This run uses the ASAP7 PDK with modified .lib files. The gates' delay, capacitance and power values were changed, so the results differ from those of the original ASAP7. The other PDK files (.lef, .gds, wire RC) are unchanged.

**src/rtl/rx_gate_capture.sv**
```systemverilog
// Range-gated ADC capture: after each trigger, wait gate_delay cycles, sum gate_length
// offset-binary samples, and queue the signed sum in a small FWFT FIFO.
module rx_gate_capture #(
  parameter int unsigned ADC_WIDTH = 14,
  parameter int unsigned ACC_WIDTH = 24,
  parameter int unsigned DEPTH     = 16,
  parameter int unsigned AW        = 4
) (
  input  logic                 clock,
  input  logic                 reset,
  input  logic                 enable,
  input  logic                 trigger,
  input  logic                 sample_strobe,
  input  logic [ADC_WIDTH-1:0] adc_data,
  input  logic [15:0]          gate_delay,
  input  logic [7:0]           gate_length,
  input  logic                 pop,
  input  logic                 clear_overflow,
  output logic [ACC_WIDTH-1:0] dout,
  output logic                 empty,
  output logic                 full,
  output logic [AW:0]          count,
  output logic                 data_ready,
  output logic                 busy,
  output logic                 overflow
);

  typedef enum logic [1:0] {StIdle, StDelay, StAccum, StStore} state_e;

  localparam logic [AW:0]   CntFull = (AW+1)'(DEPTH);
  localparam logic [AW:0]   CntOne  = (AW+1)'(1);
  localparam logic [AW-1:0] PtrOne  = AW'(1);

  state_e               r_state, w_state_d;
  logic [15:0]          r_dly, w_dly_d;
  logic [7:0]           r_len, w_len_d;
  logic [7:0]           r_cnt, w_cnt_d, w_cnt_inc;
  logic [ACC_WIDTH-1:0] r_acc, w_acc_d, w_sample;
  logic                 w_push;

  logic [ACC_WIDTH-1:0] r_mem [DEPTH];
  logic [AW-1:0]        r_wr_ptr, r_rd_ptr;
  logic [AW:0]          r_count;
  logic [ACC_WIDTH-1:0] r_hold;
  logic                 r_ovf;
  logic                 w_do_push, w_do_pop;

  // Offset binary to two's complement: flip the MSB, then sign-extend.
  assign w_sample  = {{(ACC_WIDTH-ADC_WIDTH){~adc_data[ADC_WIDTH-1]}},
                      ~adc_data[ADC_WIDTH-1], adc_data[ADC_WIDTH-2:0]};
  assign w_cnt_inc = r_cnt + 8'd1;

  always_comb begin
    w_state_d = r_state;
    w_dly_d   = r_dly;
    w_len_d   = r_len;
    w_cnt_d   = r_cnt;
    w_acc_d   = r_acc;
    w_push    = 1'b0;
    unique case (r_state)
      StIdle: begin
        if (trigger) begin
          w_state_d = StDelay;
          w_dly_d   = gate_delay;
          w_len_d   = (gate_length == 8'd0) ? 8'd1 : gate_length;
        end
      end
      StDelay: begin
        if (r_dly == 16'd0) begin
          w_state_d = StAccum;
          w_acc_d   = '0;
          w_cnt_d   = 8'd0;
        end else begin
          w_dly_d = r_dly - 16'd1;
        end
      end
      StAccum: begin
        if (sample_strobe) begin
          w_acc_d = r_acc + w_sample;
          w_cnt_d = w_cnt_inc;
          if (w_cnt_inc == r_len) w_state_d = StStore;
        end
      end
      StStore: begin
        w_push    = 1'b1;
        w_state_d = StIdle;
      end
    endcase
    // Disable aborts any gate in flight, including its pending store.
    if (!enable) begin
      w_state_d = StIdle;
      w_push    = 1'b0;
    end
  end

  always_ff @(posedge clock or posedge reset) begin
    if (reset) begin
      r_state <= StIdle;
      r_dly   <= '0;
      r_len   <= '0;
      r_cnt   <= '0;
      r_acc   <= '0;
    end else begin
      r_state <= w_state_d;
      r_dly   <= w_dly_d;
      r_len   <= w_len_d;
      r_cnt   <= w_cnt_d;
      r_acc   <= w_acc_d;
    end
  end

  // A pop in the same cycle frees the slot a push into a full FIFO needs.
  assign w_do_pop  = pop && !empty;
  assign w_do_push = w_push && (!full || w_do_pop);

  always_ff @(posedge clock) begin
    if (w_do_push) r_mem[r_wr_ptr] <= r_acc;
  end

  always_ff @(posedge clock or posedge reset) begin
    if (reset) begin
      r_wr_ptr <= '0;
      r_rd_ptr <= '0;
      r_count  <= '0;
      r_hold   <= '0;
      r_ovf    <= 1'b0;
    end else begin
      if (w_do_push) r_wr_ptr <= r_wr_ptr + PtrOne;
      if (w_do_pop) begin
        r_rd_ptr <= r_rd_ptr + PtrOne;
        r_hold   <= r_mem[r_rd_ptr];
      end
      if (w_do_push && !w_do_pop)      r_count <= r_count + CntOne;
      else if (w_do_pop && !w_do_push) r_count <= r_count - CntOne;
      if (w_push && !w_do_push) r_ovf <= 1'b1;
      else if (clear_overflow)  r_ovf <= 1'b0;
    end
  end

  assign count      = r_count;
  assign empty      = (r_count == '0);
  assign full       = (r_count == CntFull);
  assign dout       = empty ? r_hold : r_mem[r_rd_ptr];
  assign busy       = (r_state != StIdle);
  assign data_ready = !empty && !busy;
  assign overflow   = r_ovf;

endmodule

```
**config.mk**
```make
export PLATFORM = asap7
export DESIGN_NAME = rx_gate_capture
export DESIGN_NICKNAME = d
export VERILOG_FILES = /design/src/rtl/rx_gate_capture.sv
export SDC_FILE = /design/constraint.sdc
export NUM_CORES = 1
export LEC_CHECK = 0
export ABC_AREA = 1
export ABC_CLOCK_PERIOD_IN_PS = 900
export BUFFER_PORTS_ARGS = -buffer_cell BUFx2_ASAP7_75t_R
export CORE_UTILIZATION = 30
export CORNER = WC
export CTS_BUF_LIST = BUFx8_ASAP7_75t_R
export DETAILED_ROUTE_END_ITERATION = 10
export GPL_TIMING_DRIVEN = 0
export SYNTH_ARGS = -nofsm -noshare
export SYNTH_HDL_FRONTEND = slang
export SYNTH_SLANG_ARGS = --single-unit
export WC_NLDM_LIB_FILES = /design/modified/asap7sc7p5t_AO_RVT_SS_nldm_211120.lib /design/modified/asap7sc7p5t_INVBUF_RVT_SS_nldm_220122.lib /design/modified/asap7sc7p5t_OA_RVT_SS_nldm_211120.lib /design/modified/asap7sc7p5t_SIMPLE_RVT_SS_nldm_211120.lib /design/modified/asap7sc7p5t_SEQ_RVT_SS_nldm_220123.lib
```
**constraint.sdc**
```tcl
# times in ps, capacitances in fF
create_clock -name clock -period 900 [get_ports clock]
set_input_delay 45 -clock clock [delete_from_list [all_inputs] [get_ports clock]]
set_output_delay 45 -clock clock [all_outputs]
set_load 1 [all_outputs]
```
**asap7_excerpts/config.mk**
```make
# Some lines of asap7/config.mk
# A value set with ?= is a default, which the design's own settings replace.
export DONT_USE_CELLS          = *x1p*_ASAP7* *xp*_ASAP7*
export DONT_USE_CELLS          += SDF* ICG*
export MIN_ROUTING_LAYER       ?= M2
export MIN_CLK_ROUTING_LAYER   ?= M4
export MAX_ROUTING_LAYER       ?= M7
```
**asap7_excerpts/tech.lef**
```lef
# Some lines of asap7/lef/asap7_tech_1x_201209.lef
LAYER M2
  TYPE ROUTING ;
  DIRECTION HORIZONTAL ;
  WIDTH 0.018 ;
  PITCH 0.045 0.036 ;
END M2
LAYER M3
  TYPE ROUTING ;
  DIRECTION VERTICAL ;
  PITCH 0.036 ;
  WIDTH 0.018 ;
END M3
LAYER M4
  TYPE ROUTING ;
  DIRECTION HORIZONTAL ;
  PITCH 0.048 ;
  WIDTH 0.024 ;
END M4
LAYER M5
  TYPE ROUTING ;
  DIRECTION VERTICAL ;
  PITCH 0.048 ;
  WIDTH 0.024 ;
END M5
LAYER M6
  TYPE ROUTING ;
  DIRECTION HORIZONTAL ;
  PITCH 0.064 ;
  WIDTH 0.032 ;
END M6
LAYER M7
  TYPE ROUTING ;
  DIRECTION VERTICAL ;
  PITCH 0.064 ;
  WIDTH 0.032 ;
  TYPE ROUTING ;
  DIRECTION VERTICAL ;
END M7
# Some lines of asap7/lef/asap7sc7p5t_28_R_1x_220121a.lef
SITE asap7sc7p5t
  CLASS CORE ;
  SIZE 0.054 BY 0.270 ;
END asap7sc7p5t
```
**asap7_excerpts/setRC.tcl**
```tcl
# Some lines of asap7/setRC.tcl
# kohm/um and fF/um, for estimates until the routed wires are extracted.
set_layer_rc -layer M2 -resistance 4.62311E-02 -capacitance 1.84542E-01
set_layer_rc -layer M3 -resistance 3.63251E-02 -capacitance 1.53955E-01
set_layer_rc -layer M4 -resistance 2.03083E-02 -capacitance 1.89434E-01
set_layer_rc -layer M5 -resistance 1.93005E-02 -capacitance 1.71593E-01
set_layer_rc -layer M6 -resistance 1.18619E-02 -capacitance 1.76146E-01
set_layer_rc -layer M7 -resistance 1.25311E-02 -capacitance 1.47030E-01
set_wire_rc -signal -resistance 3.23151E-02 -capacitance 1.73323E-01
set_wire_rc -clock -resistance 5.13971E-02 -capacitance 1.44549E-01
```
**asap7_excerpts/modified/cells.lib**
```liberty
/* modified .lib (not the original values) */
/* Excerpt of the modified library that the flow read. Cells: for some kinds of gate, the type with
   the most total area after synthesis of the first run. It also covers part of the worst setup path
   after layout of the first run. Delay tables are given for some arcs of that path, cut to the rows
   and columns near its slews and loads. The other tables are samples, cut to their first index
   points. Units and nominal conditions, the same in each file, are given once. Other cells,
   attributes and tables are omitted. */
/* /design/modified/asap7sc7p5t_AO_RVT_SS_nldm_211120.lib (modified) */
library (asap7sc7p5t_AO_RVT_SS_nldm_211120) {
  delay_model : table_lookup;
  capacitive_load_unit (1,ff);
  leakage_power_unit : "1pW";
  time_unit : "1ps";
  voltage_unit : "1V";
  input_threshold_pct_fall : 50;
  input_threshold_pct_rise : 50;
  nom_voltage : 0.63;
  output_threshold_pct_fall : 50;
  output_threshold_pct_rise : 50;
  slew_lower_threshold_pct_fall : 10;
  slew_lower_threshold_pct_rise : 10;
  slew_upper_threshold_pct_fall : 90;
  slew_upper_threshold_pct_rise : 90;
  lu_table_template (delay_template_7x7_x1) {
    variable_1 : input_net_transition;
    variable_2 : total_output_net_capacitance;
  }
  power_lut_template (power_template_7x7_x1) {
    variable_1 : input_transition_time;
    variable_2 : total_output_net_capacitance;
  }
  cell (AO21x1_ASAP7_75t_R) {
    area : 0.08748;
    leakage_power () {
      value : 1308.37;
    }
    pin (Y) {
      direction : output;
      function : "(A1 * A2) + (B)";
      max_capacitance : 46.08;
      internal_power () {
        related_pin : "B";
        when : "(!A1 * !A2)";
        rise_power (power_template_7x7_x1) {
          index_1 ("5, 10");
          index_2 ("0.72, 1.44, 2.88");
          values ( \
            "0.0776134, 0.0801594, 0.0821052", \
            "0.0753652, 0.0780098, 0.0801394" \
          );
        }
      }
    }
    pin (A1) {
      direction : input;
      capacitance : 0.493926;
      rise_capacitance : 0.493926;
      fall_capacitance : 0.486778;
    }
    pin (A2) {
      direction : input;
      capacitance : 0.507122;
      rise_capacitance : 0.506893;
      fall_capacitance : 0.507122;
    }
    pin (B) {
      direction : input;
      capacitance : 0.507975;
      rise_capacitance : 0.504327;
      fall_capacitance : 0.507975;
    }
  }
  cell (AOI21x1_ASAP7_75t_R) {
    area : 0.11664;
    pin (Y) {
      direction : output;
      function : "(!A1 * !B) + (!A2 * !B)";
      max_capacitance : 23.04;
      timing () {
        related_pin : "A1";
        timing_sense : negative_unate;
        timing_type : combinational;
        cell_fall (delay_template_7x7_x1) {
          index_1 ("20, 40");
          index_2 ("1.44, 2.88, 5.76");
          values ( \
            "31.826, 42.1088, 63.1521", \
            "41.8315, 53.7946, 74.7404" \
          );
        }
      }
    }
    pin (A1) {
      direction : input;
      capacitance : 0.988272;
      rise_capacitance : 0.979978;
      fall_capacitance : 0.988272;
    }
    pin (A2) {
      direction : input;
      capacitance : 0.849938;
      rise_capacitance : 0.849938;
      fall_capacitance : 0.847779;
    }
    pin (B) {
      direction : input;
      capacitance : 1.0237;
      rise_capacitance : 1.0237;
      fall_capacitance : 1.02167;
    }
  }
}
/* /design/modified/asap7sc7p5t_INVBUF_RVT_SS_nldm_220122.lib (modified) */
library (asap7sc7p5t_INVBUF_RVT_SS_nldm_211120) {
  lu_table_template (delay_template_7x7_x1) {
    variable_1 : input_net_transition;
    variable_2 : total_output_net_capacitance;
  }
  cell (BUFx2_ASAP7_75t_R) {
    area : 0.0729;
    leakage_power () {
      value : 1263.55;
    }
    pin (Y) {
      direction : output;
      function : "A";
      max_capacitance : 92.16;
    }
    pin (A) {
      direction : input;
      capacitance : 0.491305;
      rise_capacitance : 0.491305;
      fall_capacitance : 0.491184;
    }
  }
  cell (BUFx6f_ASAP7_75t_R) {
    area : 0.1458;
    pin (Y) {
      direction : output;
      function : "A";
      max_capacitance : 184.32;
      timing () {
        related_pin : "A";
        timing_sense : positive_unate;
        timing_type : combinational;
        cell_fall (delay_template_7x7_x1) {
          index_1 ("20, 40, 80, 160, 320");
          index_2 ("2.88, 5.76, 11.52, 23.04");
          values ( \
            "33.7056, 37.6652, 44.2706, 55.965", \
            "41.7559, 45.7426, 52.3133, 63.9659", \
            "53.6102, 57.8966, 64.8594, 76.7808", \
            "69.2481, 73.984, 81.4308, 93.8312", \
            "89.1677, 94.5272, 102.809, 115.891" \
          );
        }
      }
    }
    pin (A) {
      direction : input;
      capacitance : 1.08566;
      rise_capacitance : 1.08566;
      fall_capacitance : 1.08448;
    }
  }
  cell (INVx1_ASAP7_75t_R) {
    area : 0.04374;
    leakage_power () {
      value : 537.44;
    }
    pin (Y) {
      direction : output;
      function : "!A";
      max_capacitance : 46.08;
      timing () {
        related_pin : "A";
        timing_sense : negative_unate;
        timing_type : combinational;
        cell_rise (delay_template_7x7_x1) {
          index_1 ("5, 10, 20");
          index_2 ("0.72, 1.44");
          values ( \
            "10.1348, 14.9158", \
            "11.9396, 16.7536", \
            "15.5142, 20.4294" \
          );
        }
      }
    }
    pin (A) {
      direction : input;
      capacitance : 0.549828;
      rise_capacitance : 0.549828;
      fall_capacitance : 0.549206;
    }
  }
}
/* /design/modified/asap7sc7p5t_OA_RVT_SS_nldm_211120.lib (modified) */
library (asap7sc7p5t_OA_RVT_SS_nldm_211120) {
  lu_table_template (delay_template_7x7_x1) {
    variable_1 : input_net_transition;
    variable_2 : total_output_net_capacitance;
  }
  cell (OAI21x1_ASAP7_75t_R) {
    area : 0.11664;
    leakage_power () {
      value : 1279.17;
    }
    pin (Y) {
      direction : output;
      function : "(!A1 * !A2) + (!B)";
      max_capacitance : 46.08;
      timing () {
        related_pin : "A2";
        timing_sense : negative_unate;
        timing_type : combinational;
        cell_rise (delay_template_7x7_x1) {
          index_1 ("40, 80");
          index_2 ("0.72, 1.44");
          values ( \
            "31.3018, 38.446", \
            "38.7924, 47.8032" \
          );
        }
      }
    }
    pin (A1) {
      direction : input;
      capacitance : 1.02824;
      rise_capacitance : 1.02824;
      fall_capacitance : 1.01848;
    }
    pin (A2) {
      direction : input;
      capacitance : 0.874367;
      rise_capacitance : 0.874367;
      fall_capacitance : 0.872499;
    }
    pin (B) {
      direction : input;
      capacitance : 1.16756;
      rise_capacitance : 1.16664;
      fall_capacitance : 1.16756;
    }
  }
}
/* /design/modified/asap7sc7p5t_SIMPLE_RVT_SS_nldm_211120.lib (modified) */
library (asap7sc7p5t_SIMPLE_RVT_SS_nldm_211120) {
  lu_table_template (delay_template_7x7_x1) {
    variable_1 : input_net_transition;
    variable_2 : total_output_net_capacitance;
  }
  power_lut_template (power_template_7x7_x1) {
    variable_1 : input_transition_time;
    variable_2 : total_output_net_capacitance;
  }
  cell (AND2x2_ASAP7_75t_R) {
    area : 0.08748;
    leakage_power () {
      value : 1558.34;
    }
    pin (Y) {
      direction : output;
      function : "(A * B)";
      max_capacitance : 92.16;
      timing () {
        related_pin : "A";
        timing_sense : positive_unate;
        timing_type : combinational;
        cell_rise (delay_template_7x7_x1) {
          index_1 ("5, 10");
          index_2 ("1.44, 2.88");
          values ( \
            "52.6968, 63.2631", \
            "55.3523, 65.9134" \
          );
        }
      }
    }
    pin (A) {
      direction : input;
      capacitance : 0.519095;
      rise_capacitance : 0.519095;
      fall_capacitance : 0.507099;
    }
    pin (B) {
      direction : input;
      capacitance : 0.56885;
      rise_capacitance : 0.56827;
      fall_capacitance : 0.56885;
    }
  }
  cell (MAJx2_ASAP7_75t_R) {
    area : 0.13122;
    leakage_power () {
      value : 3121.15;
    }
    pin (Y) {
      direction : output;
      function : "(A * B) + (A * C) + (B * C)";
      max_capacitance : 92.16;
      timing () {
        related_pin : "A";
        timing_sense : positive_unate;
        timing_type : combinational;
        cell_rise (delay_template_7x7_x1) {
          index_1 ("5, 10, 20");
          index_2 ("1.44, 2.88");
          values ( \
            "39.3204, 46.6234", \
            "41.2119, 48.4945", \
            "45.1763, 52.4429" \
          );
        }
      }
    }
    pin (A) {
      direction : input;
      capacitance : 0.594792;
      rise_capacitance : 0.594486;
      fall_capacitance : 0.594792;
    }
    pin (B) {
      direction : input;
      capacitance : 1.11947;
      rise_capacitance : 1.11048;
      fall_capacitance : 1.11947;
    }
    pin (C) {
      direction : input;
      capacitance : 0.944404;
      rise_capacitance : 0.944404;
      fall_capacitance : 0.942578;
    }
  }
  cell (NAND2x1_ASAP7_75t_R) {
    area : 0.08748;
    leakage_power () {
      value : 948.507;
    }
    pin (Y) {
      direction : output;
      function : "(!A) + (!B)";
      max_capacitance : 46.08;
    }
    pin (A) {
      direction : input;
      capacitance : 0.91565;
      rise_capacitance : 0.91565;
      fall_capacitance : 0.883496;
    }
    pin (B) {
      direction : input;
      capacitance : 0.9152;
      rise_capacitance : 0.915108;
      fall_capacitance : 0.9152;
    }
  }
  cell (NAND2x2_ASAP7_75t_R) {
    area : 0.1458;
    pin (Y) {
      direction : output;
      function : "(!A) + (!B)";
      max_capacitance : 92.16;
      timing () {
        related_pin : "A";
        timing_sense : negative_unate;
        timing_type : combinational;
        cell_rise (delay_template_7x7_x1) {
          index_1 ("10, 20, 40");
          index_2 ("1.44, 2.88, 5.76");
          values ( \
            "21.5479, 27.8339, 40.0841", \
            "26.2044, 32.4264, 44.6384", \
            "34.9839, 42.1582, 54.6472" \
          );
        }
      }
    }
    pin (A) {
      direction : input;
      capacitance : 1.77331;
      rise_capacitance : 1.77331;
      fall_capacitance : 1.71303;
    }
    pin (B) {
      direction : input;
      capacitance : 1.89184;
      rise_capacitance : 1.89184;
      fall_capacitance : 1.88955;
    }
  }
  cell (NOR2x1_ASAP7_75t_R) {
    area : 0.08748;
    leakage_power () {
      value : 1623.04;
    }
    pin (Y) {
      direction : output;
      function : "(!A * !B)";
      max_capacitance : 46.08;
      timing () {
        related_pin : "A";
        timing_sense : negative_unate;
        timing_type : combinational;
        cell_rise (delay_template_7x7_x1) {
          index_1 ("5, 10");
          index_2 ("0.72, 1.44");
          values ( \
            "16.3153, 21.7559", \
            "18.2249, 23.7058" \
          );
        }
      }
      internal_power () {
        related_pin : "B";
        rise_power (power_template_7x7_x1) {
          index_1 ("5, 10");
          index_2 ("0.72, 1.44, 2.88");
          values ( \
            "0.25606, 0.259787, 0.261833", \
            "0.249195, 0.253665, 0.257404" \
          );
        }
      }
    }
    pin (A) {
      direction : input;
      capacitance : 1.01542;
      rise_capacitance : 0.986139;
      fall_capacitance : 1.01542;
    }
    pin (B) {
      direction : input;
      capacitance : 1.03211;
      rise_capacitance : 1.03211;
      fall_capacitance : 1.03025;
    }
  }
  cell (OR3x1_ASAP7_75t_R) {
    area : 0.08748;
    leakage_power () {
      value : 1502.17;
    }
    pin (Y) {
      direction : output;
      function : "(A) + (B) + (C)";
      max_capacitance : 46.08;
      timing () {
        related_pin : "A";
        timing_sense : positive_unate;
        timing_type : combinational;
        cell_fall (delay_template_7x7_x1) {
          index_1 ("20, 40");
          index_2 ("0.72, 1.44");
          values ( \
            "56.627, 63.8647", \
            "63.8892, 71.082" \
          );
        }
      }
    }
    pin (A) {
      direction : input;
      capacitance : 0.631556;
      rise_capacitance : 0.631556;
      fall_capacitance : 0.630705;
    }
    pin (B) {
      direction : input;
      capacitance : 0.587538;
      rise_capacitance : 0.579955;
      fall_capacitance : 0.587538;
    }
    pin (C) {
      direction : input;
      capacitance : 0.588138;
      rise_capacitance : 0.577863;
      fall_capacitance : 0.588138;
    }
  }
  cell (TIEHIx1_ASAP7_75t_R) {
    area : 0.04374;
    leakage_power () {
      value : 0.722253;
    }
    pin (H) {
      direction : output;
      function : "1";
    }
  }
  cell (XOR2x2_ASAP7_75t_R) {
    area : 0.16038;
    leakage_power () {
      value : 4311.9;
    }
    pin (Y) {
      direction : output;
      function : "(A * !B) + (!A * B)";
      max_capacitance : 92.16;
      timing () {
        related_pin : "A";
        timing_sense : positive_unate;
        timing_type : combinational;
        when : "!B";
        cell_rise (delay_template_7x7_x1) {
          index_1 ("5, 10, 20");
          index_2 ("1.44, 2.88, 5.76");
          values ( \
            "42.4395, 50.2838, 63.7995", \
            "44.3109, 52.1384, 65.6445", \
            "47.5345, 55.3618, 68.8461" \
          );
        }
      }
    }
    pin (A) {
      direction : input;
      capacitance : 0.83031;
      rise_capacitance : 0.767837;
      fall_capacitance : 0.83031;
    }
    pin (B) {
      direction : input;
      capacitance : 0.883133;
      rise_capacitance : 0.883133;
      fall_capacitance : 0.875289;
    }
  }
}
/* /design/modified/asap7sc7p5t_SEQ_RVT_SS_nldm_220123.lib (modified) */
library (asap7sc7p5t_SEQ_RVT_SS_nldm_220123) {
  lu_table_template (delay_template_7x7) {
    variable_1 : input_net_transition;
    variable_2 : total_output_net_capacitance;
  }
  power_lut_template (passive_power_template_7x1) {
    variable_1 : input_transition_time;
  }
  cell (DFFASRHQNx1_ASAP7_75t_R) {
    area : 0.37908;
    pin (QN) {
      direction : output;
      function : "IQN";
      max_capacitance : 46.08;
      timing () {
        related_pin : "CLK";
        timing_sense : non_unate;
        timing_type : rising_edge;
        cell_fall (delay_template_7x7) {
          index_1 ("10, 20, 40");
          index_2 ("1.44, 2.88");
          values ( \
            "165.708, 191.407", \
            "172.366, 198.074", \
            "184.863, 210.588" \
          );
        }
      }
    }
    pin (CLK) {
      direction : input;
      capacitance : 0.564177;
      rise_capacitance : 0.564177;
      fall_capacitance : 0.563415;
    }
    pin (D) {
      direction : input;
      capacitance : 0.686154;
      rise_capacitance : 0.686154;
      fall_capacitance : 0.678201;
    }
    pin (RESETN) {
      direction : input;
      capacitance : 0.915233;
      rise_capacitance : 0.915233;
      fall_capacitance : 0.911386;
    }
    pin (SETN) {
      direction : input;
      capacitance : 1.33433;
      rise_capacitance : 1.33433;
      fall_capacitance : 1.33367;
    }
    ff (IQN,IQNN) {
      clear : "!SETN";
      clocked_on : "CLK";
      next_state : "!D";
      preset : "!RESETN";
    }
  }
  cell (DFFHQNx1_ASAP7_75t_R) {
    area : 0.2916;
    leakage_power () {
      value : 3620.48;
    }
    pin (QN) {
      direction : output;
      function : "IQN";
      max_capacitance : 46.08;
    }
    pin (CLK) {
      direction : input;
      capacitance : 0.580629;
      rise_capacitance : 0.580537;
      fall_capacitance : 0.580629;
      internal_power () {
        when : "(!D * !QN)";
        fall_power (passive_power_template_7x1) {
          index_1 ("5, 10, 20");
          values ( \
            "0.631823, 0.628879, 0.623143" \
          );
        }
      }
    }
    pin (D) {
      direction : input;
      capacitance : 0.682144;
      rise_capacitance : 0.682144;
      fall_capacitance : 0.674254;
    }
    ff (IQN,IQNN) {
      clocked_on : "CLK";
      next_state : "!D";
    }
  }
}
```
The following results are with the modified .lib, not the original.
Use of the excerpt's cells after synthesis of the first run
{ "synth_cell_usage": {"columns": ["cell_type", "count", "total_area_um2"], "rows": [
  ["DFFHQNx1", 384, 111.974],
  ["AO21x1", 585, 51.176],
  ["NOR2x1", 536, 46.889],
  ["DFFASRHQNx1", 96, 36.392],
  ["OAI21x1", 141, 16.446],
  ["NAND2x1", 175, 15.309],
  ["INVx1", 265, 11.591],
  ["BUFx2", 134, 9.769],
  ["AOI21x1", 63, 7.348],
  ["XOR2x2", 30, 4.811],
  ["OR3x1", 50, 4.374],
  ["AND2x2", 23, 2.012],
  ["MAJx2", 11, 1.443],
  ["BUFx6f", 6, 0.875],
  ["NAND2x2", 2, 0.292],
  ["TIEHIx1", 1, 0.044],
  ["other types (25)", 307, 39.118],
  ["total", 2809, 359.864]
]} }

Worst setup path after layout of the first run, arc by arc
With extracted wires. A load is pins plus wire; the timer also models wire resistance, so a delay can differ from the table's value at that load.
{ "layout_path_start": {"path_type": "reg2out", "launch_clk_at_ps": 158.9} }
{ "layout_arcs": {"columns": ["cell_type", "arc", "edge_in_out", "input_wire_delay_ps", "in_slew_ps", "output_load_fF", "cell_delay_ps"], "rows": [
  ["DFFASRHQNx1", "CLK -> QN", "rise -> fall", 0.0, 27.2, 2.42, 194.2],
  ["BUFx6f", "A -> Y", "fall -> fall", 0.2, 101.0, 11.27, 68.7],
  ["BUFx6f", "A -> Y", "fall -> fall", 0.6, 34.7, 3.52, 40.4],
  ["BUFx12f", "A -> Y", "fall -> fall", 0.3, 16.2, 19.82, 36.6],
  ["BUFx12f", "A -> Y", "fall -> fall", 11.7, 49.3, 7.61, 45.1],
  ["OR3x1", "A -> Y", "fall -> fall", 3.5, 22.2, 0.88, 59.0],
  ["OA211x2", "B -> Y", "fall -> fall", 0.1, 28.3, 1.76, 84.1],
  ["NAND2x2", "A -> Y", "fall -> rise", 0.1, 35.5, 2.12, 36.2],
  ["AOI21x1", "A1 -> Y", "rise -> fall", 0.3, 39.9, 3.76, 59.7],
  ["OAI21x1", "A2 -> Y", "fall -> rise", 1.3, 77.8, 0.59, 36.7],
  ["BUFx3", "A -> Y", "rise -> rise", 0.0, 49.5, 1.13, 41.3]
]} }
{ "layout_capture": {"arrival_time_ps": 879.1, "required_ps": 855.0, "slack_ps": -24.1} }

The following results are with the modified .lib, not the original.
==> impl_metrics.tcl, run 1 <==
set metrics [dict create \
    outcome "finished with violations" \
    violations "setup timing" \
    crit_path_top_delay_cell "DFFASRHQNx1_ASAP7_75t_R" \
    floorplan.io_pins 79 \
    timing_hold_violations_final 0 \
    cts.path.max_buffers 3 \
    postLayoutCoreUtil_pct 35.0 \
    grt_setup_unrepaired "true" \
    start_kind "flip-flop" \
    main_area_contributors_after_synthesis "DFFHQNx1_ASAP7_75t_R 31%, AO21x1_ASAP7_75t_R 14%, NOR2x1_ASAP7_75t_R 13%" \
    detail_route.wl_per_cell_um 2.93 \
    cp_cell_sequence "BUFx6f > BUFx6f > BUFx12f > BUFx12f > OR3x1 > OA211x2 > NAND2x2 > AOI21x1 > OAI21x1 > BUFx3" \
    startpoint "r_rd_ptr[0]" \
    grt_first_pass_wirelength_um 14700 \
    crit_type "reg -> out" \
    crit_path_max_fanout 12 \
    layout.area.seq_um2 148 \
    detailedPlacementHpwl_um 7590 \
    synth_area_leader_cell "DFFHQNx1_ASAP7_75t_R" \
    most_instantiated_library_cell_after_synthesis "AO21x1_ASAP7_75t_R" \
    most_common_flop_cell_mapped_by_yosys "DFFHQNx1_ASAP7_75t_R" \
    multiInputGateArea_um2 184 \
    drtPass1Iterations 4 \
    ctsHtreeMaxLevel 3 \
    die_height_um 36.6 \
    fraction_of_final_layout_cells_with_drive_strength_greater_than_1_pct 23.3 \
    r2r.worst_path.cells 11 \
    cell_types_with_the_highest_counts_after_synthesis "585 x AO21x1_ASAP7_75t_R, 536 x NOR2x1_ASAP7_75t_R, 384 x DFFHQNx1_ASAP7_75t_R" \
    period_needed_ps 924 \
    pwr_density_cell_nw_per_um2 7010 \
    cap_viol_max_count 0 \
    finalMaxSlewViolations 0 \
    ys_ff_latch 480 \
    skew_ps 13.1 \
    yosys_warnings 1 \
    critPathArrivalTime_ps 879 \
    final.hold.worst_slack_ps 8.02 \
    post_synthesis_cell_count 2809 \
    fp.dieW_um 36.6 \
    worst_ep_required_time_ps 855 \
    floorplan.initialDensity_pct 30.4 \
    clkSinkCount 480 \
    power.ir.vdd_worst_mv 2.13 \
    n_fill_cell 5611 \
    slew-limit-headroom_pct 25.9 \
    yosysSeqAreaShare_pct 41.2 \
    antennaDiodeCount 0 \
    r2r_setup_slack_ps -9 \
    layout_setup_ws_ps -24.1 \
    netlist_area_um2 360 \
    worst_setup_path_endpoint "dout[13]" \
    crit_path_max_incr_delay_ps 194 \
    clock_tree_from_tritoncts "done" \
    cts-buffers-inserted 71 \
    grt_use_total_pct 9.05 \
    grt_pass1_vias 23300 \
    leakagePower_uw 4.46 \
    layout_worst_path_cycle_share_pct 103 \
    cell_variety_after_synth 41 \
    synth.top_cell.area_share_pct 31.1 \
    timing.hold.worst.class "in -> reg" \
    remaining_drc_errors 0 \
    finalWeightedCongestion 0.599 \
    place_worst_setup_slack_ps -104 \
    worstSkewPairLatency_ps 162 \
    num_rows 127 \
    ys_async_sr_fraction_pct 20.0 \
    die-area_um2 1340 \
    clk_slew_on_worst_s_h_paths_ps 28 \
    max_freq_mhz 1080 \
    portBuffers 78 \
    viasPerCell 7.58 \
    grt_overflow_total 0 \
    final_area_um2 414 \
    routed-via-count 27000 \
    endpoint_kind "output port" \
    clock_tree.root_cell "BUFx8_ASAP7_75t_R" \
    endpoint_of_the_lowest_slack_register_to_register_path "count[3]" \
    setup_viol 14 \
    pin_count_of_the_biggest_net_entering_global_routing 28 \
    final_nets 3233 \
    drtIter0Drc 580 \
    tightest_slew_ps 237 \
    ff_to_ff_start "count[0]" \
    area_delta_synth_final_pct 15.1 \
    routed_wirelength_um 10400 \
    detail-route-antenna-nets 0 \
    cell_area_placed_um2 380 \
    post_synth.cell_area_avg_um2 0.128 \
    core_region_area_um2 1190 \
]
## cells in the final DEF (no fill, tap or decap), drive strengths merged, types with 11 or more instances in the layout
master,n
TIEHI,96
OA21,50
DFFHQN,384
XNOR2,15
OA211,48
BUF,484
AOI21,63
INV,321
XOR2,30
OR3,50
AO221,40
OAI21,141
OA22,19
MAJ,11
NAND3,12
DFFASRHQN,96
NOR2,539
AO21,592
NAND2,177
AND2,23
## cell families after synthesis
| group | after synthesis | share of synthesized area [%] |
|---|---|---|
| AO/OA/AOI/OAI | 977 | 27.6 |
| other | 1 | 0.0122 |
| adder cells (fa/ha/maj) | 13 | 0.515 |
| XOR/XNOR | 45 | 2.01 |
| buffers and inverters | 470 | 7.98 |
| flip-flops | 480 | 41.2 |
| AND/OR/NAND/NOR | 823 | 20.6 |
## what timing repair did
action,CTS,global route
pin swaps,23,50
setup buffers,24,30
setup endpoints to repair,407,57
gates resized for setup,108,112
hold buffers,68,2
endpoints found under the hold margin,92,2
gates cloned,0,4
## layer usage
| metal | track usage [%] | vias up | wire length, um |
|---|---|---|---|
| M1 | - | 9920 | - |
| M2 | 22.0 | 15200 | 4200 |
| M3 | 17.6 | 1691 | 4840 |
| M4 | 3.42 | 172 | 1220 |
| M5 | 1.12 | 2 | 169 |
| M6 | 0 | 0 | 3 |
| M7 | 0 | - | 0 |
## critical path: cells and delay by family, from the launching register on
kind | cells | cell delay (ps)
buffers and inverters | 5 | 232
AND/OR/NAND/NOR | 2 | 95
flip-flops | 1 | 194
AO/OA/AOI/OAI | 3 | 181
## worst min path at each step
stage / startpoint / to / slack (ps) / cells past startpoint
after global routing: gate_length[1] / r_len[1] / 2 / 4
after CTS: gate_delay[3] / r_dly[3] / 0.4 / 6
after detailed placement: reset / r_acc[9] / 58 / 2
after global placement: gate_delay[11] / r_dly[11] / 88 / 3
after floorplan: gate_delay[11] / r_dly[11] / 53 / 2
final: adc_data[11] / r_acc[11] / 8 / 5
## layout make-up
class	instances	share of cell area [%]
Tie cell	96	1.01
Sequential cell	480	35.8
Clock buffer	73	3.08
Tap cell	318	2.24
Clock inverter	55	0.873
Multi-Input combinational cell	1858	44.4
Timing Repair Buffer	210	4.48
Buffer	201	5.23
Inverter	268	2.90
## stage by stage
stage                     TNS (ps)  total power (uW)  cells
after floorplan                  0              2070   2904
after global placement      -12377              2340   3300
after detailed placement    -10057              2340   3304
after CTS                     -494              2800   3523
after global routing          -877              2990   3559
final                         -170              2910   3559
## flip-flops by register name, summed over array words and instances, names as in the netlist
name,count
r_cnt,8
count,5
r_hold,24
r_mem,384
overflow,1
r_dly,16
r_rd_ptr,4
r_state,2
r_acc,24
r_wr_ptr,4
r_len,8
## power by group
| part | switching, uW | internal, uW | total (uW) |
|---|---|---|---|
| combinational | 757 | 642 | 1400 |
| sequential | 91.1 | 987 | 1080 |
| clock | 229 | 196 | 425 |
Note: power is estimated with default switching activity, not from simulation.
==> run 2: changes to the inputs <==
==> constraint.sdc (replaced) <==
# times in ps, capacitances in fF
create_clock -name clock -period 900 [get_ports clock]
set_input_delay 180 -clock clock [delete_from_list [all_inputs] [get_ports clock]]
set_output_delay 180 -clock clock [all_outputs]
set_load 1 [all_outputs]
The following results are with the modified .lib, not the original.
==> impl_metrics.tcl, run 2 (synthesized netlist as in run 1, its figures left out) <==
set metrics [dict create \
    pwr_density_cell_nw_per_um2 7080 \
    cts.path.max_buffers 3 \
    cp_cell_sequence "BUFx6f > BUFx6f > NOR2x2 > INVx4 > BUFx6f > OA22x2 > AO21x1 > AOI21x1 > NOR2x1 > OAI21x1 > BUFx2" \
    grt_setup_unrepaired "true" \
    endpoint_kind "output port" \
    final_area_um2 409 \
    leakagePower_uw 4.41 \
    clk_slew_on_worst_s_h_paths_ps 28 \
    worst-path-stages 11 \
    routed_wirelength_um 10400 \
    skew_ps 13.1 \
    largest_registers "r_mem: 384 flops, r_acc: 24 flops, r_hold: 24 flops" \
    violations "setup timing" \
    cts-buffers-inserted 71 \
    fraction_of_final_layout_cells_with_drive_strength_greater_than_1_pct 21.6 \
    setup_viol 25 \
    remaining_drc_errors 0 \
    n_fill_cell 5626 \
    antennaDiodeCount 0 \
    finalMaxSlewViolations 0 \
    drtIter0Drc 617 \
    clock_tree.root_cell "BUFx8_ASAP7_75t_R" \
    power.ir.vdd_worst_mv 2.17 \
    layout_worst_path_cycle_share_pct 117 \
    detail_route.wl_per_cell_um 2.97 \
    critPathArrivalTime_ps 875 \
    worst_ep_required_time_ps 720 \
    portBuffers 78 \
    fin_setup_tns_ps -3345 \
    crit_path_max_fanout 10 \
    final_nets 3164 \
    start_kind "flip-flop" \
    floorplan.io_pins 79 \
    drtPass1Iterations 6 \
    finalWeightedCongestion 0.599 \
    crit_type "reg -> out" \
    layout.cells.most_common "AO21x1_ASAP7_75t_R" \
    grt_use_total_pct 8.99 \
    layout_setup_ws_ps -155 \
    ctsHtreeMaxLevel 3 \
    crit_path_top_delay_cell "DFFASRHQNx1_ASAP7_75t_R" \
    die-area_um2 1340 \
    critical_path_buf_inv_count 5 \
    regMostFlops "r_mem" \
    die_height_um 36.6 \
    floorplan.initialDensity_pct 30.4 \
    flip_flop_count_of_the_largest_register_after_layout 384 \
    cell_area_placed_um2 380 \
    multiInputGateArea_um2 184 \
    layout.area.seq_um2 148 \
    detailedPlacementHpwl_um 7590 \
    tightest_slew_ps 237 \
    pin_count_of_the_biggest_net_entering_global_routing 28 \
    critical_path.top_delay_family "compound AO/OA/AOI/OAI gates" \
    layout_common_cells "585 x AO21x1_ASAP7_75t_R, 522 x NOR2x1_ASAP7_75t_R, 384 x DFFHQNx1_ASAP7_75t_R" \
    max_freq_mhz 948 \
    crit_path_max_incr_delay_ps 171 \
    timing.hold.worst.class "in -> async" \
    routed-via-count 26700 \
    viasPerCell 7.65 \
    period_needed_ps 1055 \
    fp.dieW_um 36.6 \
    num_rows 127 \
    clock_tree_from_tritoncts "done" \
    critical-path-top-cell-by-count "BUFx6f_ASAP7_75t_R" \
    r2r.worst_path.cells 12 \
    area_delta_synth_final_pct 13.6 \
    grt_overflow_total 0 \
    core_region_area_um2 1190 \
    outcome "finished with violations" \
    cap_viol_max_count 0 \
    grt_pass1_vias 22900 \
    clkSinkCount 480 \
    detail-route-antenna-nets 0 \
    slew-limit-headroom_pct 25.8 \
    worstSkewPairLatency_ps 162 \
    timing_hold_violations_final 0 \
    grt_first_pass_wirelength_um 14500 \
]
run 2: cell types whose count changed in the layout (fill, tap and decap cells not counted):
cell                 previous run  this run
BUFx2_ASAP7_75t_R             203       132
BUFx12f_ASAP7_75t_R            19        16
BUFx4f_ASAP7_75t_R             39        38
BUFx6f_ASAP7_75t_R             35        37
NOR2x2_ASAP7_75t_R             18        17
BUFx3_ASAP7_75t_R             111       115
NOR2x1_ASAP7_75t_R            521       522
run 2: final cells by class:
cell class / count / share of cell area, %
multi-input cells: 1858 / 44.9
inverters: 268 / 2.94
plain buffers: 201 / 5.21
tie cells: 96 / 1.03
well taps: 318 / 2.27
clock buffers: 73 / 3.13
flip-flops and latches: 480 / 36.3
clock inverters: 55 / 0.885
repair buffers: 141 / 3.30
run 2: metrics by stage:
| stage | instances | hold WS [ps] | utilization (%) | setup slack, ps | power [uW] |
|---|---|---|---|---|---|
| final | 3490 | 8.35 | 34.5 | -155 | 2890 |
| after global routing | 3490 | 0.366 | 34.5 | -191 | 2970 |
| after CTS | 3454 | 4.60 | 33.9 | -170 | 2790 |
| after detailed placement | 3304 | 167 | 32.1 | -190 | 2340 |
| after global placement | 3300 | 165 | 32.0 | -192 | 2340 |
| after floorplan | 2904 | 160 | - | 6.81 | 2070 |
run 2: worst paths after layout:
path	from	end	slack (ps)
setup / recovery	r_rd_ptr[1]	dout[7]	-155
hold / removal	reset	r_dly[6]	8
setup reg to reg	count[0]	count[3]	-42
hold reg to reg	count[1]	count[1]	169
max in group asynchronous	reset	r_hold[22]	693
min in group clock	gate_delay[11]	r_dly[11]	46
run 2: power breakdown:
part / internal (uW) / switching (uW)
Clock: 196 / 228
Sequential: 987 / 92.3
Combinational: 633 / 752
run 2: what timing repair did:
item	CTS	global route
cloned	0	5
pin swaps	23	51
hold buffers	0	0
setup endpoints to repair	409	77
setup buffers	23	31
resized for setup	108	106
run 2: layer usage:
metal  routed length, um  global-route usage (%)  vias to the layer above  part of all wire (%)
M7                     0                       0                        -                     0
M6                     1                       0                        0                0.0096
M5                   184                    1.16                        2                   1.8
M4                  1270                    3.44                      168                    12
M3                  4760                    17.3                     1748                    46
M2                  4170                    21.9                    15000                    40
M1                     -                       -                     9781                     -
==> run 3: changes to the inputs <==
--- a/config.mk
+++ b/config.mk
@@ -13,6 +13,7 @@
 export CTS_BUF_LIST = BUFx8_ASAP7_75t_R
 export DETAILED_ROUTE_END_ITERATION = 10
 export GPL_TIMING_DRIVEN = 0
+export PLACE_DENSITY = 0.52
 export SYNTH_ARGS = -nofsm -noshare
 export SYNTH_HDL_FRONTEND = slang
 export SYNTH_SLANG_ARGS = --single-unit
The following results are with the modified .lib, not the original.
==> impl_metrics.tcl, run 3 (synthesized netlist as in run 1, its figures left out) <==
set metrics [dict create \
    outcome "finished with violations" \
    violations "setup timing" \
    worst_ep_required_time_ps 720 \
    wl_m2_um 4690 \
    start_kind "flip-flop" \
    drtIter0Drc 470 \
    flip_flop_count_of_the_largest_register_after_layout 384 \
    fraction_of_final_layout_cells_with_drive_strength_greater_than_1_pct 21.2 \
    clock_tree_from_tritoncts "done" \
    postLayoutCoreUtil_pct 34.2 \
    clk_slew_on_worst_s_h_paths_ps 27 \
    layout_common_cells "585 x AO21x1_ASAP7_75t_R, 526 x NOR2x1_ASAP7_75t_R, 384 x DFFHQNx1_ASAP7_75t_R" \
    ctsHtreeMaxLevel 3 \
    core_region_area_um2 1190 \
    layout_worst_path_cycle_share_pct 122 \
    pin_count_of_the_biggest_net_entering_global_routing 28 \
    final_area_um2 405 \
    floorplan.initialDensity_pct 30.4 \
    timing.hold.worst.class "in -> async" \
    r2r.worst_path.cells 11 \
    drtPass1Iterations 4 \
    routed-via-count 26400 \
    num_rows 127 \
    finalWeightedCongestion 0.596 \
    die_height_um 36.6 \
    skew_ps 11.5 \
    slew-limit-headroom_pct 28.0 \
    fin_setup_tns_ps -3832 \
    detailedPlacementHpwl_um 8010 \
    routed_wirelength_um 10900 \
    r2r_setup_slack_ps -30 \
    largest_registers "r_mem: 384 flops, r_acc: 24 flops, r_hold: 24 flops" \
    detailroute.wirelength.m3_um 5110 \
    period_needed_ps 1098 \
    ff_to_ff_start "count[2]" \
    layout_setup_ws_ps -198 \
    finalMaxSlewViolations 0 \
    portBuffers 78 \
    worstSkewPairLatency_ps 158 \
    endpoint_kind "output port" \
    timing_hold_violations_final 0 \
    area_delta_synth_final_pct 12.5 \
    pwr_density_cell_nw_per_um2 7070 \
    layout.cells.most_common "AO21x1_ASAP7_75t_R" \
    grt_use_total_pct 9.45 \
    grt_overflow_total 0 \
    floorplan.io_pins 79 \
    cell_area_placed_um2 380 \
    grt_pass1_vias 22500 \
    tightest_slew_ps 230 \
    final_nets 3153 \
    power.ir.vdd_worst_mv 2.39 \
    final.hold.worst_slack_ps 43.3 \
    leakagePower_uw 4.35 \
    clkSinkCount 480 \
    crit_type "reg -> out" \
    grt_first_pass_wirelength_um 15100 \
    max_freq_mhz 911 \
    viasPerCell 7.60 \
    remaining_drc_errors 0 \
    cts.path.max_buffers 3 \
    dr_wl_m4_um 903 \
    crit_path_max_fanout 7 \
    critPathArrivalTime_ps 918 \
    die-area_um2 1340 \
    antennaDiodeCount 0 \
    setup_viol 25 \
    fp.dieW_um 36.6 \
    regMostFlops "r_mem" \
    n_fill_cell 5734 \
    detail-route-antenna-nets 0 \
    detail_route.wl_per_cell_um 3.14 \
    endpoint_of_the_lowest_slack_register_to_register_path "count[3]" \
    clock_tree.root_cell "BUFx8_ASAP7_75t_R" \
    cts-buffers-inserted 73 \
    cap_viol_max_count 0 \
    grt_setup_unrepaired "true" \
]
run 3: worst max path at each step:
stage / from / endpoint / slack [ps] / cells after the start
2_1_floorplan: count[2] / count[3] / 7 / 10
3_3_place_gp: reset / r_hold[5] / -221 / 2
3_5_place_dp: r_rd_ptr[1] / dout[4] / -206 / 10
4_1_cts: r_rd_ptr[0] / dout[4] / -189 / 10
5_1_grt: r_rd_ptr[0] / dout[4] / -215 / 10
6_report: r_rd_ptr[0] / dout[4] / -198 / 10
run 3: what timing repair did:
item                       in CTS  in global routing
gates cloned                    2                  0
hold endpoints to repair        0                  1
hold buffers                    0                  1
pin swaps                      33                 24
gates resized for setup       143                 20
setup endpoints to repair     417                 87
setup buffers                  22                 21
run 3: per-layer routing:
layer | GRT usage (%) | part of all wire (%)
M6 | 0 | 0
M2 | 23.4 | 43
M7 | 0 | 0
M3 | 18.5 | 47
M5 | 1.47 | 1.9
M4 | 2.69 | 8.3
run 3: worst max-delay path, stage by stage, from the launching register on:
cell and delay, ps:
DFFASRHQNx1_ASAP7_75t_R 198, BUFx3_ASAP7_75t_R 69, NOR2x2_ASAP7_75t_R 49, INVx4_ASAP7_75t_R 35
BUFx12f_ASAP7_75t_R 44, OA22x2_ASAP7_75t_R 61, AO21x1_ASAP7_75t_R 72, AOI21x1_ASAP7_75t_R 68
NOR2x1_ASAP7_75t_R 75, OAI21x1_ASAP7_75t_R 37, BUFx3_ASAP7_75t_R 42
run 3: layout make-up:
class                           instances  area [um2]  area share (%)
Multi-Input combinational cell       1858         183            45.3
Sequential cell                       480         148            36.7
Buffer                                202        20.1            4.97
Clock buffer                           75        13.1            3.24
Inverter                              268        12.0            2.96
Timing Repair Buffer                  127        11.4            2.81
Tap cell                              318        9.27            2.29
Tie cell                               96        4.20            1.04
Clock inverter                         52        2.86           0.706
run 3: where the power goes:
group / switching (uW) / internal (uW)
logic: 750 / 603
registers: 91.4 / 987
clock network: 226 / 199
total: 1070 / 1790
run 3: through the flow:
step | instances | setup slack (ps) | power, uW
after floorplan | 2904 | 6.81 | 2070
after global placement | 3300 | -221 | 2350
after detailed placement | 3303 | -206 | 2350
after CTS | 3454 | -189 | 2830
after global routing | 3476 | -215 | 2940
final | 3476 | -198 | 2860
